`config.mk`:
```
export PLATFORM = asap7
export DESIGN_NAME = bmc_soft_pipe
export DESIGN_NICKNAME = d
export VERILOG_FILES = /design/src/rtl/bmc_soft_pipe.sv
export SDC_FILE = /design/constraint.sdc
export NUM_CORES = 1
export LEC_CHECK = 0
export BUFFER_PORTS_ARGS = -buffer_cell BUFx2_ASAP7_75t_R
export CORE_UTILIZATION = 30
export CORNER = BC
export CTS_CLUSTER_SIZE = 24
export DETAILED_ROUTE_END_ITERATION = 6
export MAX_ROUTING_LAYER = M5
export SKIP_CTS_REPAIR_TIMING = 1
export SLEW_MARGIN = 5
export SYNTH_ARGS = -nofsm -noshare
export SYNTH_HDL_FRONTEND = slang
export SYNTH_SLANG_ARGS = --single-unit
export TNS_END_PERCENT = 30
```
`constraint.sdc`:
```
# times in ps, capacitances in fF
create_clock -name clk -period 160 [get_ports clk]
set_input_delay 8 -clock clk [delete_from_list [all_inputs] [get_ports clk]]
set_output_delay 8 -clock clk [all_outputs]
set_load 1 [all_outputs]
```
`src/rtl/bmc_soft_pipe.sv`:
```
// Soft-decision branch metric unit: metrics against all 2^N_BITS code patterns, two-stage valid/ready pipe.
// Optional PUNCTURE_EN adds a puncture phase counter, symbol erasure and the punc_out port.
module bmc_soft_pipe #(
   parameter int N_BITS      = 2,
   parameter int SOFT_W      = 3,
   parameter int M_W         = SOFT_W + $clog2(N_BITS + 1),
   parameter int PUNC_PERIOD = 2,
   parameter logic [N_BITS*PUNC_PERIOD-1:0] PUNC_MASK = '1
) (
   input  logic                           clk,
   input  logic                           rst,
   input  logic                           in_valid,
   output logic                           in_ready,
   input  logic                           in_sof,
   input  logic [N_BITS*SOFT_W-1:0]       rx_soft,
   output logic                           out_valid,
   input  logic                           out_ready,
   output logic [(2**N_BITS)*M_W-1:0]     bm_out,
   output logic                           out_sof
`ifdef PUNCTURE_EN
   ,
   output logic [N_BITS-1:0]              punc_out
`endif
);

   localparam int N_PAT = 2**N_BITS;
   localparam logic [SOFT_W-1:0] S_MAX = '1;

   if (N_BITS < 1 || N_BITS > 4) begin : g_bad_n_bits
      $error("bmc_soft_pipe: N_BITS must be in 1..4");
   end
   if (M_W != SOFT_W + $clog2(N_BITS + 1)) begin : g_bad_m_w
      $error("bmc_soft_pipe: M_W is derived and must not be overridden");
   end
   if ($bits(PUNC_MASK) != N_BITS * PUNC_PERIOD) begin : g_bad_mask
      $error("bmc_soft_pipe: PUNC_MASK width must be N_BITS*PUNC_PERIOD");
   end

   function automatic logic [SOFT_W-1:0] dist_to_one(input logic [SOFT_W-1:0] s);
      return S_MAX - s;
   endfunction

   function automatic logic [M_W-1:0] zext_dist(input logic [SOFT_W-1:0] d);
      return M_W'(d);
   endfunction

   logic vld_p1, vld_p2;
   logic en1, en2, xfer;

   assign en2      = ~vld_p2 | out_ready;
   assign en1      = ~vld_p1 | en2;
   assign in_ready = en1;
   assign xfer     = in_valid & en1;

   logic [N_BITS-1:0] keep_p0;

`ifdef PUNCTURE_EN
   localparam int PH_W = (PUNC_PERIOD > 1) ? $clog2(PUNC_PERIOD) : 1;

   logic [PH_W-1:0] ph_q, ph_use_p0, ph_nxt_p0;

   // in_sof forces phase 0 so the puncture pattern is realigned to the frame start
   always_comb begin
      ph_use_p0 = in_sof ? '0 : ph_q;
      ph_nxt_p0 = (int'(ph_use_p0) == PUNC_PERIOD - 1) ? '0 : ph_use_p0 + PH_W'(1);
      keep_p0   = '1;
      for (int ph = 0; ph < PUNC_PERIOD; ph++) begin
         if (int'(ph_use_p0) == ph) keep_p0 = PUNC_MASK[ph*N_BITS +: N_BITS];
      end
   end

   always_ff @(posedge clk) begin
      if (rst) ph_q <= '0;
      else if (xfer) ph_q <= ph_nxt_p0;
   end
`else
   assign keep_p0 = '1;
`endif

   // ---- stage 1: per-symbol distances ----
   logic [SOFT_W-1:0] d0_p1 [N_BITS];
   logic [SOFT_W-1:0] d1_p1 [N_BITS];
   logic              sof_p1;
   logic [N_BITS-1:0] punc_p1;

   always_ff @(posedge clk) begin
      if (rst) vld_p1 <= 1'b0;
      else if (en1) vld_p1 <= xfer;
   end

   always_ff @(posedge clk) begin
      if (xfer) begin
         sof_p1  <= in_sof;
         punc_p1 <= ~keep_p0;
         for (int k = 0; k < N_BITS; k++) begin
            d0_p1[k] <= keep_p0[k] ? rx_soft[k*SOFT_W +: SOFT_W] : '0;
            d1_p1[k] <= keep_p0[k] ? dist_to_one(rx_soft[k*SOFT_W +: SOFT_W]) : '0;
         end
      end
   end

   logic [M_W-1:0] sum_p1 [N_PAT];

   always_comb begin
      for (int p = 0; p < N_PAT; p++) begin
         sum_p1[p] = '0;
         for (int k = 0; k < N_BITS; k++) begin
            if (((p >> k) & 1) != 0) sum_p1[p] = sum_p1[p] + zext_dist(d1_p1[k]);
            else                     sum_p1[p] = sum_p1[p] + zext_dist(d0_p1[k]);
         end
      end
   end

   // ---- stage 2: pattern metrics, driven straight to the outputs ----
   logic [N_PAT*M_W-1:0] bm_p2;
   logic                 sof_p2;
   logic [N_BITS-1:0]    punc_p2;

   always_ff @(posedge clk) begin
      if (rst) begin
         vld_p2  <= 1'b0;
         bm_p2   <= '0;
         sof_p2  <= 1'b0;
         punc_p2 <= '0;
      end else if (en2) begin
         vld_p2 <= vld_p1;
         if (vld_p1) begin
            sof_p2  <= sof_p1;
            punc_p2 <= punc_p1;
            for (int p = 0; p < N_PAT; p++) bm_p2[p*M_W +: M_W] <= sum_p1[p];
         end
      end
   end

   assign out_valid = vld_p2;
   assign bm_out    = bm_p2;
   assign out_sof   = sof_p2;

`ifdef PUNCTURE_EN
   assign punc_out = punc_p2;
`else
   logic unused_punc;
   assign unused_punc = ^punc_p2;
`endif

endmodule
```
-- Word-level counts from Yosys, hierarchy flattened
Memory sizes are Yosys's and may differ from the RTL's.
Index checks and enable logic that the tools add are counted.
- bits in registers: 24
- input bits: 11
- output and inout port bits: 23
- memories: 2
- memory bits (writable): 12
- reduce and logical (&&, ||, !) cells: 1
- multiplexer cells: 2
- add/sub/neg operators: 6
- bitwise gates (word level): 5
- memories (memory ; depth ; width ; rd ports ; clocked after memory_dff ; write ports ; RTL line ; text):
    d0_p1 ; 2 ; 3 ; 2 ; 0 ; 2 ; 81 ; logic [SOFT_W-1:0] d0_p1 [N_BITS];
    d1_p1 ; 2 ; 3 ; 2 ; 0 ; 2 ; 82 ; logic [SOFT_W-1:0] d1_p1 [N_BITS];
- operators by type and width (operator ; count):
    $add 3x3->4 ; 4
    $sub 3x3->3 const A ; 2
    $mux 1 ; 2
    $not 1->1 ; 2
    $or 1x1->1 ; 2
    $reduce_and 2->1 ; 1
    $and 1x1->1 ; 1

-- Logic depth before layout (Yosys ltp)
Gate-level depths: netlist of the first run.
- word-level depth: 6
- depth in mapped cells: 6

-- Least setup slack after synthesis of the first run
No wires, ideal clock.
- path type: flip-flop to flip-flop
- from: memory d0_p1[0][0]
- to: register bm_p2[12] (netlist: bm_out[12])
- arrival: 152.4 ps
- setup slack: -7.7 ps
- setup time: 15.3 ps
- cell stages (with the launch flop): 6
- path through: DFFHQNx1 > OR2x2 > FAx1 > XNOR2x2 > XNOR2x2 > AO22x1
- RTL lines (item ; RTL line ; text):
    start, declared ; 81 ;
    end signal, assigned ; 122 ; bm_p2 <= '0;
    end, declared ; 115 ; logic [N_PAT*M_W-1:0] bm_p2;

==> impl_metrics.ini, run 1 <==
[place]
place_area_um2 = 27.4
placedCellCount = 263
portBuffers = 29
place_hpwl_um = 329
dpl_worst_slack_ps = -0.650
gp_congestion = 0.569

[sta]
finalMaxSlewViolations = 0
tightest_slew_ps = 49.8
period_minus_slack_ps = 157
period_share_pct = 98.4
fmax_mhz = 6350
fin_ws_ps = 2.55
finalSetupViolCount = 0
finalHoldViolCount = 0
skew_ps = 3.35
rsz0062_at_grt = yes
relSlewSlack_pct = 84.4

[layout]
area_growth_syn_to_layout_pct = 26.0
layout.cells.non_filler = 289
nets = 239
n_antenna_cell = 0
multi_input_area_um2 = 11.5
design_area_um2 = 29.4
drive_above_1_share_pct = 53.3
seq_area_um2 = 9.36
fill_cells = 393

[clock_tree]
tritoncts = built
cts_made_buffers = 5
cts-htree-levels = 2
insertion_delay_ps = 38
root_buffer = BUFx2
clkSlewWorstSetupHoldPaths_ps = 24
clock_sinks = 32
cts_buffer_depth = 2

[die]
die_h_um = 10.8
rows = 32
initial_core_util_pct = 30.9
die_w_um = 10.8
coreArea_um2 = 75.6
ioPinCount = 34
dieArea_um2 = 117

[route]
drc = 0
routed-via-count = 1549
drtIter0Drc = 19
wl_per_cell_um = 1.42
vias_per_cell = 5.36
antenna_left = 0
drt_wl_total_um = 411
first_pass_iters = 2

[power]
p_leak_nw = 17.1
peakVddDrop_v = 0.00399
power_density_nw_per_um2 = 26000
finalPower_uw = 766

[synth]
ys_types = 29
synth_seq_area_share_pct = 40.0
yosys_warnings = 1
synth.most_common_cell = DFFHQNx1
netlist_instances = 166
ys.flop_type = DFFHQNx1
synth_common_cells = DFFHQNx1 (32), INVx1 (27), OA211x2 (13)
synthArstFlopShare_pct = 0
synth_area_per_cell_um2 = 0.141
yosys-top-cells-area = DFFHQNx1 (40%), OA211x2 (6.5%), INVx1 (5.1%)
yosys.area.top_type = DFFHQNx1
synth-seq-cells = 32
synth_top_area_share_pct = 40.0
syn_area_um2 = 23.4

[setup_path]
endpoint_kind = flip-flop
cp_common_cell = XNOR2x2
worstSetupPathType = reg2reg
critPathSlowestCell = DFFHQNx2
slowest_delay_ps = 49
crit_required_ps = 191
cp_max_fo = 4
critPathArrivalTime_ps = 188
start_kind = flip-flop
crit_chain = OR2x2, FAx1, XNOR2x2, XNOR2x2, AO22x1

[global_route]
grt_pass1_wl_um = 657
grt_usage_pct = 5.92
overflow = 0
grt_pass1_vias = 1437
grt_max_degree = 14

[worst_hold_path]
hp-class = in2reg

[status]
status = finished, final reports clean

[run]
cap_violations = 0
-- area by class of cell --
cell class / instances / area share (%)
Clock inverter: 1 / 0.248
Tap cell: 64 / 6.34
Clock buffer: 7 / 2.03
Multi-Input combinational cell: 92 / 38.9
Timing Repair Buffer: 61 / 15.8
Inverter: 28 / 4.21
Sequential cell: 32 / 31.8
Tie cell: 4 / 0.594
-- placed cells by master (no fill, tap or decap), types with 5 or more instances in the layout --
cell type / count
AND2x2: 8
BUFx3: 15
OR3x1: 9
INVx1: 27
BUFx2: 51
OA211x2: 13
DFFHQNx1: 30
XNOR2x2: 6
AOI21x1: 7
NOR2x1: 5
-- path summary, 6_finish.rpt --
path                                             start                endpoint  slack, ps  cells after the start
worst max-delay path             d0_p1[0][0]$_DFFE_PP_  bm_out[2]$_SDFFE_PP0P_          3                      5
worst min-delay path                               rst  bm_out[3]$_SDFFE_PP0P_          3                      3
worst max register to register   d0_p1[0][0]$_DFFE_PP_  bm_out[2]$_SDFFE_PP0P_          3                      5
worst min register to register  bm_out[8]$_SDFFE_PP0P_  bm_out[8]$_SDFFE_PP0P_         43                      1
-- flip-flops by register name (all words and copies together) (netlist names) --
| register | count |
|---|---|
| bm_out | 16 |
| d0_p1 | 6 |
| d1_p1 | 6 |
| out_sof | 1 |
| out_valid | 1 |
| sof_p1 | 1 |
| vld_p1 | 1 |
-- logic make-up after synthesis --
logic type / Yosys count / share of synthesized area [%]
AOI/OAI and AO/OA: 46 / 25.3
and+or+nand+nor: 30 / 11.9
DFF: 32 / 40.0
buffers and inverters: 41 / 10.8
other: 1 / 0.187
adders and majority gates: 4 / 3.50
xor gates and xnor gates: 12 / 8.36
-- routing by layer --
| layer | routed length, µm | GRT usage (%) | part of all wire (%) | vias to the layer above |
|---|---|---|---|---|
| M2 | 176 | 10.5 | 43 | 811 |
| M7 | 0 | - | 0 | - |
| M6 | 0 | - | 0 | 0 |
| M3 | 180 | 7.88 | 44 | 67 |
| M1 | - | - | - | 649 |
| M5 | 18 | 2.15 | 4.4 | 0 |
| M4 | 37 | 1.89 | 9.0 | 22 |
-- stage by stage --
stage	utilization [%]	hold WS (ps)	setup TNS, ps
after floorplan	-	9.67	-16.7
after global placement	36.3	28.0	0
after global routing	38.9	2.79	-3.21
final	38.9	3.00	0
after CTS	37.2	-14.3	0
after detailed placement	36.3	28.9	-1.35
-- critical path: cells and delay by family, from the launching register on --
kind,cells,cell delay (ps)
fa+ha+maj,1,17
simple gates,1,21
compound gates,1,16
flops,1,49
xor+xnor,2,49
-- report_power, final --
group / internal [mW] / switching (mW)
combinational: 0.134 / 0.0848
sequential: 0.335 / 0.0278
clock: 0.0754 / 0.109
total: 0.544 / 0.222
Note: power is estimated with default switching activity, not from simulation.
==> run 2: changes to the inputs <==
==> constraint.sdc (replaced) <==
# times in ps, capacitances in fF
create_clock -name clk -period 160 [get_ports clk]
set_input_delay 40 -clock clk [delete_from_list [all_inputs] [get_ports clk]]
set_output_delay 40 -clock clk [all_outputs]
set_load 1 [all_outputs]
==> impl_metrics.ini, run 2 (synthesis results as in run 1) <==
[status]
status = finished, violations left
violations = negative setup slack

[setup_path]
start_kind = flip-flop
endpoint_kind = output pin
r2r_start = d0_p1[0][3]$_DFFE_PP_
slowest_delay_ps = 50
crit_start = out_valid$_SDFFE_PP0P_
critPathArrivalTime_ps = 136
crit_chain = OR3x2, BUFx3
worstSetupPathType = reg2out
crit_required_ps = 120
rr_worst_depth = 5
critPathSlowestCell = DFFHQNx2
rrSetupSlack_ps = 0.9
cp_max_fo = 4

[sta]
fin_tns_setup_ps = -16.0
period_share_pct = 110
finalHoldViolCount = 0
rsz0062_at_grt = yes
fmax_mhz = 5680
period_minus_slack_ps = 176
tightest_slew_ps = 50.1
finalMaxSlewViolations = 0
skew_ps = 4.01
relSlewSlack_pct = 84.3
finalSetupViolCount = 1
fin_ws_ps = -16.0

[global_route]
grt_pass1_vias = 1427
grt_pass1_wl_um = 653
grt_usage_pct = 5.93
grt_max_degree = 14
overflow = 0

[layout]
n_antenna_cell = 0
area_growth_syn_to_layout_pct = 22.7
seq_area_um2 = 9.37
fill_cells = 397
drive_above_1_share_pct = 51.4
final_common_cell = BUFx2
final_cell_mix = BUFx2 (34), DFFHQNx1 (29), INVx1 (27), BUFx3 (20), OA211x2 (13)
nets = 226
multi_input_area_um2 = 11.5
largest_reg_flops = 16

[worst_hold_path]
hold_start = rx_soft[1]
hp-class = in2reg
hold_depth = 3

[place]
gp_congestion = 0.571
portBuffers = 29
dpl_worst_slack_ps = -1.38
place_hpwl_um = 329

[power]
p_leak_nw = 17.0
pwr-share-comb_pct = 27.2
power_density_nw_per_um2 = 27100
intPower_uw = 559
p_seq_share_pct = 46.7
peakVddDrop_v = 0.00540
power_frac_clock_pct = 26.1
switching_share_pct = 28.0
switching_power_uw = 218

[clock_tree]
cts_made_buffers = 5
root_buffer = BUFx2
clkSlewWorstSetupHoldPaths_ps = 25
cts-htree-levels = 2
cts_buffer_depth = 2
clock_sinks = 32
tritoncts = built
insertion_delay_ps = 38

[die]
die_h_um = 10.8
ioPinCount = 34
rows = 32
initial_core_util_pct = 30.9
coreArea_um2 = 75.6
dieArea_um2 = 117
die_w_um = 10.8

[run]
cap_violations = 0

[route]
vias_per_cell = 5.43
wl_per_cell_um = 1.47
first_pass_iters = 4
drtIter0Drc = 37
drt_wl_total_um = 405
drc = 0
routed-via-count = 1500
antenna_left = 0
run 2: cell types whose count changed in the layout (fill, tap and decap cells not counted), sizes merged:
cell,previous run,this run
BUF,68,55
run 2: worst max-delay path: cells and delay by family, from the launching register on:
kind          cells  cell delay, ps
simple gates      1              32
flops             1              50
buf+inv           1              16
run 2: path summary, 6_finish.rpt:
check,to
worst max register to register,bm_out[7]$_SDFFE_PP0P_
worst min-delay path,d1_p1[0][1]$_DFFE_PP_
worst max-delay path,in_ready
worst min register to register,bm_out[8]$_SDFFE_PP0P_
run 2: through the flow:
step	area [µm²]	power (mW)	instances	util, %	hold slack, ps
2_1_floorplan	23.5	0.539	169	-	40.6
3_3_place_gp	27.6	0.585	265	36.5	42.8
3_5_place_dp	27.6	0.586	265	36.5	42.5
4_1_cts	28.4	0.780	273	37.5	17.9
5_1_grt	28.7	0.801	276	37.9	16.8
6_report	28.7	0.777	276	37.9	18.9
run 2: power by group through the flow:
stage                     Clock, mW  Combinational (mW)  Sequential (mW)
after floorplan                   0               0.167            0.373
after global placement            0               0.210            0.375
after detailed placement          0               0.211            0.375
after CTS                     0.205               0.211            0.364
after global routing          0.214               0.222            0.366
final                         0.203               0.211            0.363
run 2: routing by layer:
layer	GRT usage, %	wire, µm
M7	-	0
M6	-	0
M5	1.89	16
M4	2.17	33
M3	7.99	179
M2	10.4	176
run 2: layout make-up:
type / count / share of cell area, %
Clock buffer: 7 / 2.34
Clock inverter: 1 / 0.254
Inverter: 28 / 4.32
Multi-Input combinational cell: 92 / 40.0
Sequential cell: 32 / 32.7
Tap cell: 64 / 6.51
Tie cell: 4 / 0.610
Timing Repair Buffer: 48 / 13.2
==> run 3: changes to the inputs <==
- clock period: 160 -> 180 ps (I/O delays scaled with it)
==> impl_metrics.ini, run 3 (synthesis results as in run 1) <==
[global_route]
grt_pass1_vias = 1438
grt_busiest_layer = M2
grt_pass1_wl_um = 658
grt_usage_pct = 5.97
use_m2_pct = 10.8
gr-usage-m4_pct = 2.14
overflow = 0
grt_max_degree = 14
grt.m3_usage_pct = 7.99

[worst_hold_path]
hold_end = d1_p1[0][4]$_DFFE_PP_
hold_start = rx_soft[4]
hold_depth = 3
hp-class = in2reg

[route]
wl_per_cell_um = 1.53
antenna_left = 0
drt_wl_total_um = 416
drc = 0
vias_per_cell = 5.58
m3WireLength_um = 182
first_pass_iters = 3
wl_m4_um = 30
routed-via-count = 1517
m2Wirelength_um = 188
drtIter0Drc = 26

[place]
placedCellCount = 259
portBuffers = 29
gp_congestion = 0.516
place_area_um2 = 27.1
place_hpwl_um = 327

[sta]
holdWs_ps = 25.0
period_share_pct = 99.0
tightest_slew_ps = 56.1
period_minus_slack_ps = 178
skew_ps = 2.99
finalHoldViolCount = 0
fin_tns_setup_ps = 0
finalSetupViolCount = 0
relSlewSlack_pct = 82.5
rsz0062_at_grt = yes
fmax_mhz = 5610
finalMaxSlewViolations = 0

[setup_path]
start_kind = flip-flop
worstSetupPathType = reg2out
rr_worst_depth = 5
rr_endpoint = bm_out[12]$_SDFFE_PP0P_
crit_required_ps = 135
r2r_start = d0_p1[0][0]$_DFFE_PP_
crit_start = out_valid$_SDFFE_PP0P_
critPathArrivalTime_ps = 133
cp_max_fo = 5
endpoint_kind = output pin
rrSetupSlack_ps = 19

[die]
die_h_um = 10.8
rows = 32
ioPinCount = 34
coreArea_um2 = 75.6
dieArea_um2 = 117
die_w_um = 10.8
initial_core_util_pct = 30.9

[clock_tree]
cts-htree-levels = 2
insertion_delay_ps = 37
clkSlewWorstSetupHoldPaths_ps = 22
tritoncts = built
cts_buffer_depth = 2
root_buffer = BUFx2
clock_sinks = 32
cts_made_buffers = 5

[layout]
final_util_pct = 37.4
layout.cells.non_filler = 272
area_growth_syn_to_layout_pct = 21.2
fill_cells = 383
drive_above_1_share_pct = 49.5
nets = 223
n_antenna_cell = 0
largest_reg_flops = 16
final_cell_mix = BUFx2 (34), DFFHQNx1 (31), INVx1 (27), BUFx3 (17), OA211x2 (13)
final_common_cell = BUFx2
design_area_um2 = 28.3

[power]
power_density_nw_per_um2 = 23800
switching_share_pct = 27.3
pwr-share-comb_pct = 26.9
power_frac_clock_pct = 24.9
switching_power_uw = 184
p_seq_share_pct = 48.2
p_leak_nw = 16.9
intPower_uw = 489
peakVddDrop_v = 0.00505

[status]
status = finished, final reports clean

[run]
cap_violations = 0
==> run 3: critical path, stage by stage, from the launching register on <==
cell	delay, ps
DFFHQNx2	51
OR3x2	30
BUFx3	15
==> run 3: per-stage QoR <==
step	total power [mW]	setup WS, ps
after floorplan	0.479	12.3
after global placement	0.512	18.5
after detailed placement	0.513	17.8
after CTS	0.675	-10.9
after global routing	0.696	-3.19
final	0.674	1.88
==> run 3: worst max path at each step <==
stage,to,depth (start not counted)
2_1_floorplan,bm_out[12]$_SDFFE_PP0P_,5
3_3_place_gp,bm_out[2]$_SDFFE_PP0P_,5
6_report,in_ready,2
4_1_cts,in_ready,2
5_1_grt,in_ready,2
3_5_place_dp,bm_out[12]$_SDFFE_PP0P_,5
==> run 3: area by class of cell <==
cell class | instances | area, µm² | area share [%]
tie | 4 | 0.175 | 0.618
multi-input combinational | 92 | 11.5 | 40.5
inverter | 28 | 1.24 | 4.38
clock buffer | 7 | 0.671 | 2.37
tap | 64 | 1.87 | 6.59
sequential | 32 | 9.35 | 33.0
timing repair buffer | 45 | 3.53 | 12.5
==> run 3: power groups by stage <==
| stage | logic (mW) | clock network (mW) | registers, mW |
|---|---|---|---|
| floorplan | 0.148 | 0 | 0.331 |
| global placement | 0.177 | 0 | 0.335 |
| detailed placement | 0.178 | 0 | 0.335 |
| CTS | 0.179 | 0.171 | 0.325 |
| global route | 0.190 | 0.180 | 0.326 |
| finish | 0.181 | 0.168 | 0.325 |
==> run 3: routing by layer <==
metal / share of wire [%] / vias to the layer above
M5: 3.6 / 0
M7: 0 / -
M6: 0 / 0
M3: 44 / 55
M4: 7.2 / 18
M2: 45 / 828
M1: - / 616
